$ cat src/rtl/timer_mmio.sv
// Memory-mapped interval timer: counts N prescaled ticks after START and raises a
// sticky done flag (with a one-cycle pulse) that software polls and clears.
module timer_mmio #(
    parameter bit          Simulacion = 1'b0,
    parameter int unsigned CLK_HZ     = 100_000_000,
    parameter int unsigned TICK_HZ    = 1000
) (
    input  logic        clk,
    input  logic        reset,
    input  logic        ctrl_we,
    input  logic [31:0] ctrl_wdata,
    output logic [31:0] done_rdata,
    output logic        done_pulse
);

    localparam int unsigned DIV = Simulacion ? 4 : CLK_HZ / TICK_HZ;
    localparam int unsigned PW  = (DIV > 1) ? $clog2(DIV) : 1;
    localparam logic [PW-1:0] PreMax = PW'(DIV - 1);

    typedef enum logic [1:0] {StIdle, StRun, StDone} state_e;

    state_e        state_q, state_d;
    logic [15:0]   remaining_q, remaining_d;
    logic [PW-1:0] pre_cnt_q, pre_cnt_d;
    logic          pulse_q, pulse_d;

    logic        cmd_start, cmd_stop, cmd_clr;
    logic [15:0] n_val;
    logic        unused_rsvd;

    assign cmd_start   = ctrl_we & ctrl_wdata[0];
    assign cmd_stop    = ctrl_we & ctrl_wdata[1];
    assign cmd_clr     = ctrl_we & ctrl_wdata[2];
    assign n_val       = ctrl_wdata[31:16];
    assign unused_rsvd = ^ctrl_wdata[15:3];

    always_comb begin
        state_d     = state_q;
        remaining_d = remaining_q;
        pre_cnt_d   = pre_cnt_q;
        pulse_d     = 1'b0;
        if (cmd_stop) begin
            state_d     = StIdle;
            remaining_d = '0;
            pre_cnt_d   = '0;
        end else if (cmd_start) begin
            pre_cnt_d = '0;
            if (n_val != 16'd0) begin
                state_d     = StRun;
                remaining_d = n_val;
            end else begin
                state_d     = StDone;
                remaining_d = '0;
                pulse_d     = 1'b1;
            end
        end else if (cmd_clr && state_q == StDone) begin
            state_d = StIdle;
        end else if (state_q == StRun) begin
            if (pre_cnt_q == PreMax) begin
                pre_cnt_d = '0;
                // Saturating decrement; reaching zero ends the interval.
                if (remaining_q != 16'd0) begin
                    remaining_d = remaining_q - 16'd1;
                end
                if (remaining_q <= 16'd1) begin
                    state_d = StDone;
                    pulse_d = 1'b1;
                end
            end else begin
                pre_cnt_d = pre_cnt_q + PW'(1);
            end
        end
    end

    always_ff @(posedge clk or posedge reset) begin
        if (reset) begin
            state_q     <= StIdle;
            remaining_q <= '0;
            pre_cnt_q   <= '0;
            pulse_q     <= 1'b0;
        end else begin
            state_q     <= state_d;
            remaining_q <= remaining_d;
            pre_cnt_q   <= pre_cnt_d;
            pulse_q     <= pulse_d;
        end
    end

    assign done_rdata = {remaining_q, 14'b0, state_q == StRun, state_q == StDone};
    assign done_pulse = pulse_q;

endmodule

$ cat config.mk
export PLATFORM = ihp-sg13g2
export DESIGN_NAME = timer_mmio
export DESIGN_NICKNAME = d
export VERILOG_FILES = /design/src/rtl/timer_mmio.sv
export SDC_FILE = /design/constraint.sdc
export NUM_CORES = 1
export LEC_CHECK = 0
export ABC_AREA = 0
export BUFFER_PORTS_ARGS = -buffer_cell sg13g2_buf_2
export CORE_MARGIN = 20
export CORE_UTILIZATION = 31
export CTS_CLUSTER_SIZE = 7
export DETAILED_ROUTE_END_ITERATION = 16
export GPL_TIMING_DRIVEN = 0
export MAX_ROUTING_LAYER = Metal4
export SYNTH_ARGS = -nofsm -noshare
export SYNTH_HDL_FRONTEND = slang
export SYNTH_SLANG_ARGS = --single-unit
$ cat constraint.sdc
create_clock -name clk -period 2 [get_ports clk]
set_input_delay 0.3 -clock clk [delete_from_list [all_inputs] [get_ports clk]]
set_output_delay 0.3 -clock clk [all_outputs]
set_load 0.01 [all_outputs]
==> results.tsv, run 1 <==
metric	value	unit
setup_slack	0.3743	ns
drive_above_1_share	15.47	%
antennaDiodeCount	0	
cp_slowest_cell	nor3_2	
p_per_area	389.7	nW/um^2
total_power	1916	uW
power_leakage	0.4985	uW
area_growth	17.72	%
cp-start-kind	register	
holdBufCountCts	0	
slowest_delay	0.28	ns
numCtsBuffers	9	
crit_top_cell	nand3_1	
dp_hpwl	7748	um
finalNetCount	395	
place.gp.congestion	0.6807	
initial_core_util	32.94	%
final_hold_viol_count	0	
cp.required	2.12	ns
grtUsageTotal	7.812	%
drt_iter0_drc	161	
post-cts-setup-buffers	0	
status	completed	
ir_worst_vdd	4.906	mV
finalMaxSlewViolations	0	
cts_sinks	36	
tns	0	ns
synth_area_leaders	dfrbpq_1 42%, nand3_1 5.4%, a221oi_1 4.2%	
crit_chain	nand3_1 > nor3_2 > nand3_1 > buf_2 > buf_1 > a21oi_2 > mux2_1	
grt_max_degree	9	
fin_util	38.78	%
critPathArrivalTime	1.74	ns
row_count	29	
syn_area	4177	um^2
worst_setup_path_end_kind	register	
die_w	156.1	um
worst-path-buf-inv	2	
maxSlewHeadroom	86.69	%
grt_setup_unrepaired	no	
crit_family	simple AND/OR/NAND/NOR gates	
clock_skew	0.005764	ns
core_area	12680	um^2
first_pass_iters	4	
tap_cells	0	
syn-instance-count	278	
tightest_slew	0.3338	ns
pre_cts_ws	0.2107	ns
worst-setup-path-type	reg -> reg	
antenna_found_initial	0	
htree_levels	3	
drv_fanout	0	
setup_violations	0	
dieArea	24360	um^2
finalCriticalPeriod	1.626	ns
portBuffers	40	
yosysWarnings	1	
wl_per_cell	26.81	um
clockRootBuffer	buf_4	
ctsResizeCount	0	
clk_path_buf_depth	2	
io_pins	68	
ys_seq_area_share	42.23	%
drc	0	
grt_pass1_vias	2400	
final_common_cell	buf_1	
via_per_inst	6.146	
vias	2225	
syn_area_per_cell	15.02	um^2
synth_top_area_share	42.23	%
grt_first_pass_wirelength	15210	um
tritoncts	built	
dpl.cell_count	349	
die_height	156.1	um
clkLatencyLatePin	0.23	ns
hold_path.class	in -> reg	
max-cap-violations	0	
layout_common_cells	42 x buf_1, 41 x buf_2, 36 x dfrbpq_1	
fin_cells	362	
wl	9707	um
overflow	0	
ys_types	32	
max_freq	615.1	MHz
synth_top_area_cell	dfrbpq_1	
clkTransAtPathRegs	0.04	ns
ys_ff_latch	36	
period_share	81.28	%
detail-route-antenna-nets	0	
fillerInstances	843	
worst-path-max-fanout	8	
## cell families after synthesis
kind of cell / synth area share, %
other: 0.1738
AND/OR/NAND/NOR: 31.19
XOR/XNOR: 5.213
AO/OA/AOI/OAI: 13.98
buffers and inverters: 5.908
flip-flops: 42.23
multiplexers: 1.303
## power by group
part           total, uW  switching [uW]  internal (uW)
registers           1170            79.0           1090
clock network        346             175            171
logic                397             214            183
## routing by layer
metal   vias to the layer above  wire, um  GRT usage [%]
Metal5                        -         0              -
Metal4                        0       184              0
Metal3                       34      4613          9.550
Metal2                     1013      4909          13.35
Metal1                     1178         -              -
## final timing paths
| path | startpoint | end | slack [ns] | depth (start not counted) |
|---|---|---|---|---|
| setup / recovery | pre_cnt_q[0] | remaining_q[0] | 0.37 | 7 |
| hold / removal | ctrl_wdata[31] | remaining_q[15] | 0.24 | 3 |
| setup reg to reg | pre_cnt_q[0] | remaining_q[0] | 0.37 | 7 |
| hold reg to reg | pre_cnt_q[16] | pre_cnt_q[16] | 0.33 | 2 |
| max in group asynchronous | reset | remaining_q[15] | 0.98 | 5 |
| min in group asynchronous | reset | remaining_q[7] | 0.45 | 3 |
## flip-flops by register name, indices dropped and copies added, names as in the netlist
register     flops
done_pulse       1
state_q          2
remaining_q     16
pre_cnt_q       17
## cell usage after synthesis
master	n
dfrbpq_1	36
nand3_1	25
buf_1	24
nor2_1	24
nand2_1	22
nor4_1	13
a221oi_1	12
xor2_1	12
a21o_1	11
a21oi_1	11
o21ai_1	10
inv_1	9
nand2b_1	7
nand4_1	7
nor3_1	7
a22oi_1	6
and3_1	6
nand3b_1	6
and2_1	4
or2_1	4
mux2_1	3
or3_1	3
or4_1	3
xnor2_1	3
nor2b_1	2
nor4_2	2
a21oi_2	1
buf_2	1
buf_4	1
nor2b_2	1
nor3_2	1
tielo	1
## layout make-up
class	count	area [um^2]	area share [%]
tie	14	101.6	2.066
clock inverter	4	21.77	0.4428
inverter	9	48.99	0.9963
timing repair buffer	58	493.5	10.04
clock buffer	9	130.6	2.657
sequential	36	1764	35.87
multi-input combinational	206	2159	43.91
buffer	26	197.8	4.022
## per-stage QoR
step           hold slack (ns)  cell area [um^2]
2_1_floorplan           0.2870              4271
3_3_place_gp            0.3067              4634
3_5_place_dp            0.3185              4765
4_1_cts                 0.2271              4917
5_1_grt                 0.2150              4917
6_report                0.2354              4917
## tightest hold or removal path, stage by stage
cell,delay (ns)
buf_2,0.06
nand2_1,0.03
o21ai_1,0.04
Power figures use the tool's default switching activity.
==> run 2: changes to the inputs <==
Clock period 2 ns to 1.6 ns, I/O delays scaled along.
==> run 2 against run 1 <==
Clock-buffer cell count stayed put. Die area stayed put. Total power is 25% higher. Largest power group unchanged. Sequential share of layout area is 0.39 points lower.
==> results.tsv, run 2 (same netlist as run 1, synthesis figures left out) <==
metric	value	unit
core_area	12680	um^2
status	completed	
clock_skew	0.005933	ns
cp.required	1.71	ns
layout_common_cells	48 x buf_1, 41 x buf_2, 36 x dfrbpq_1	
largest_reg_flops	17	
ir_worst_vdd	6.186	mV
power_leakage	0.4961	uW
final_common_cell	buf_1	
cp_slowest_cell	nor3_2	
cp-start-kind	register	
wl_per_cell	26.60	um
detail-route-antenna-nets	0	
overflow	0	
pre_cts_ws	-0.1293	ns
p_clk_share	18.0	%
top_regs	pre_cnt_q x17, remaining_q x16, state_q x2	
crit_chain	nand2b_1 > nor3_2 > nand3_1 > buf_2 > buf_1 > a21oi_2 > mux2_1	
crit_family	simple AND/OR/NAND/NOR gates	
max-cap-violations	0	
row_count	29	
htree_levels	3	
grtUsageTotal	7.812	%
fillerInstances	836	
die_height	156.1	um
total_power	2391	uW
drv_fanout	0	
combPwrFrac	20.7	%
hold_path.class	in -> reg	
p_per_area	480.9	nW/um^2
drive_above_1_share	15.49	%
grt_max_degree	9	
holdBufCountCts	0	
final_hold_viol_count	0	
drt_iter0_drc	161	
clkLatencyLatePin	0.23	ns
final_area	4971	um^2
dieArea	24360	um^2
wl	9787	um
dpl.cell_count	349	
tap_cells	0	
dpl-instance-area	4765	um^2
netSwitchingFraction	24.27	%
switching_power	580.3	uW
p_int	1810	uW
worst-setup-path-type	reg -> reg	
via_per_inst	6.120	
die_w	156.1	um
numCtsBuffers	9	
grt_first_pass_wirelength	15210	um
initial_core_util	32.94	%
dp_hpwl	7748	um
critPathArrivalTime	1.65	ns
finalCriticalPeriod	1.543	ns
vias	2252	
whs	0.1805	ns
antenna_found_initial	0	
ff_latch_area	1764	um^2
period_share	96.43	%
drc	0	
finalNetCount	401	
clockRootBuffer	buf_4	
setup_violations	0	
finalMaxSlewViolations	0	
setup_slack	0.05708	ns
clkTransAtPathRegs	0.04	ns
cts_sinks	36	
multi_input_area	2170	um^2
fin_cells	368	
io_pins	68	
maxSlewHeadroom	86.66	%
regMostFlops	pre_cnt_q	
antennaDiodeCount	0	
grt_pass1_vias	2400	
tightest_slew	0.3346	ns
place.gp.congestion	0.6807	
portBuffers	40	
max_freq	648.1	MHz
worst_setup_path_end_kind	register	
area_growth	19.03	%
first_pass_iters	4	
seq_power_share	61.3	%
slowest_delay	0.24	ns
tritoncts	built	
clk_path_buf_depth	2	
worst-path-buf-inv	2	
worst-path-max-fanout	8	
## run 2: final timing paths
| kind | cells after the start | endpoint | from | slack [ns] |
|---|---|---|---|---|
| setup / recovery | 7 | remaining_q[0] | state_q[1] | 0.06 |
| hold / removal | 3 | remaining_q[15] | ctrl_wdata[31] | 0.18 |
| setup reg to reg | 7 | remaining_q[0] | state_q[1] | 0.06 |
| hold reg to reg | 2 | pre_cnt_q[16] | pre_cnt_q[16] | 0.33 |
| max in group asynchronous | 5 | remaining_q[15] | reset | 0.65 |
| min in group asynchronous | 3 | remaining_q[7] | reset | 0.37 |
## run 2: stage by stage
step                setup TNS, ns  util (%)
floorplan                       0         -
global placement                0     36.54
detailed placement        -0.9882     37.57
CTS                             0     38.78
global route             -0.07658     39.20
finish                          0     39.20
## run 2: worst min-delay path, stage by stage
cell     delay, ns
buf_2         0.06
nand2_1       0.03
o21ai_1       0.04
## run 2: power groups by stage
stage / sequential, uW / combinational, uW / clock, uW
floorplan: 1480 / 289 / 0
detailed placement: 1480 / 494 / 0
finish: 1470 / 496 / 430
global placement: 1480 / 471 / 0
CTS: 1460 / 496 / 444
global route: 1480 / 550 / 483
## run 2: per-layer routing
| metal | routed length [um] | track usage (%) |
|---|---|---|
| Metal2 | 4828 | 13.35 |
| Metal3 | 4591 | 9.550 |
| Metal4 | 367 | 0 |
| Metal5 | 0 | - |
## run 2: repair_timing
action / CTS / global route
gates resized for setup: 0 / 1
setup buffers: 0 / 6
pin swaps: 1 / 2
endpoints found under the setup margin: 2 / 14
## run 2: area by class of cell
type	instances	share of cell area [%]
plain buffers	26	3.978
clock buffers	9	2.628
clock inverters	4	0.4380
inverters	9	0.9854
multi-input cells	206	43.65
flip-flops and latches	36	35.47
tie cells	14	2.044
repair buffers	64	10.80
==> run 3: changes to the inputs <==
Settings changed: CORE_ASPECT_RATIO set to 1.2.
==> run 3 against run 2 <==
Register-to-register slack about the same. Largest power group unchanged. First-iteration DRC count down 15%. Critical path depth unchanged. Clock-buffer cell count unchanged. Final cell count down 0.27%. Worst setup slack worse by 0.015 ns.
==> results.tsv, run 3 (same netlist as run 1, synthesis figures left out) <==
metric	value	unit
status	completed	
io_pins	68	
grt_max_degree	9	
wl_per_cell	27.60	um
clkTransAtPathRegs	0.04	ns
overflow	0	
tritoncts	built	
largest_reg_flops	17	
clkLatencyLatePin	0.23	ns
dp_hpwl	7894	um
core_area	12770	um^2
tns	0	ns
worst-path-max-fanout	8	
grt_setup_unrepaired	no	
antennaDiodeCount	0	
numCtsBuffers	9	
vias	2302	
max_freq	641.9	MHz
die_w	146.0	um
drive_above_1_share	16.08	%
r2r_cells	7	
place.gp.congestion	0.7040	
via_per_inst	6.272	
tightest_slew	0.3424	ns
wl	10130	um
power_leakage	0.4926	uW
grt_pass1_vias	2339	
holdPathStages	3	
initial_core_util	32.70	%
fin_cells	367	
total_power	2410	uW
drv_fanout	0	
antenna_found_initial	0	
finalMaxSlewViolations	0	
finalNetCount	400	
portBuffers	40	
top_regs	pre_cnt_q x17, remaining_q x16, state_q x2	
setup_slack	0.04215	ns
whs	0.1757	ns
dieArea	24400	um^2
finalCriticalPeriod	1.558	ns
final_hold_viol_count	0	
critPathArrivalTime	1.68	ns
dpl.cell_count	348	
layout_common_cells	46 x buf_1, 41 x buf_2, 36 x dfrbpq_1	
final_common_cell	buf_1	
grtUsageTotal	7.803	%
regMostFlops	pre_cnt_q	
hold_path.class	in -> reg	
area_growth	19.16	%
max-cap-violations	0	
maxSlewHeadroom	86.34	%
clockRootBuffer	buf_4	
htree_levels	3	
p_per_area	484.2	nW/um^2
cts_sinks	36	
row_count	32	
grt_first_pass_wirelength	15190	um
die_height	167.2	um
clock_skew	0.005807	ns
drc	0	
ir_worst_vdd	6.506	mV
setup_violations	0	
drt_iter0_drc	137	
first_pass_iters	4	
worst_setup_path_end_kind	register	
cp.required	1.72	ns
detail-route-antenna-nets	0	
pre_cts_ws	-0.1075	ns
period_share	97.37	%
cp-start-kind	register	
tap_cells	0	
worst-setup-path-type	reg -> reg	
clk_path_buf_depth	2	
-- run 3: cell types whose count changed in the layout (fill, tap and decap cells not counted), sizes merged --
cell,change
buf,-1
-- run 3: area by class of cell --
class | instances | area (um^2)
multi-input combinational | 206 | 2175
clock inverter | 4 | 21.77
buffer | 26 | 197.8
timing repair buffer | 63 | 537.1
fill | 880 | 7796
clock buffer | 9 | 130.6
inverter | 9 | 48.99
sequential | 36 | 1764
tie | 14 | 101.6
-- run 3: final timing paths --
path | from | to | slack, ns
hold reg to reg | state_q[0] | state_q[0] | 0.33
setup / recovery | remaining_q[7] | remaining_q[0] | 0.04
max in group asynchronous | reset | remaining_q[0] | 0.69
hold / removal | ctrl_wdata[31] | remaining_q[15] | 0.18
setup reg to reg | remaining_q[7] | remaining_q[0] | 0.04
min in group asynchronous | reset | remaining_q[8] | 0.31
-- run 3: power breakdown --
part           switching, uW  internal (uW)  total (uW)
clock                    226            214         440
sequential               100           1370        1470
combinational            273            230         503
total                    599           1810        2410
-- run 3: critical path, stage by stage, from the launching register on --
cell,delay (ns)
dfrbpq_1,0.18
buf_4,0.07
buf_1,0.13
or4_1,0.28
nor4_2,0.22
nor2b_2,0.27
a21oi_2,0.13
mux2_1,0.16
-- run 3: repair_timing --
action | 4_1_cts | 5_1_grt
setup endpoints to repair | 2 | 21
cloned | 0 | 0
setup buffers | 0 | 6
pin swaps | 1 | 3
resized for setup | 0 | 2
hold buffers | 0 | 0
-- run 3: per-layer routing --
metal | vias up | wire length [um] | GRT usage, %
Metal1 | 1188 | - | -
Metal2 | 1060 | 5223 | 13.58
Metal3 | 54 | 4572 | 9.092
Metal4 | 0 | 336 | 0.3375
Metal5 | - | 0 | -
-- run 3: metrics by stage --
| step | instance area (um^2) | utilization [%] |
|---|---|---|
| final | 4977 | 38.96 |
| after global routing | 4977 | 38.96 |
| after CTS | 4910 | 38.44 |
| after detailed placement | 4757 | 37.24 |
| after global placement | 4634 | 36.28 |
| after floorplan | 4271 | - |
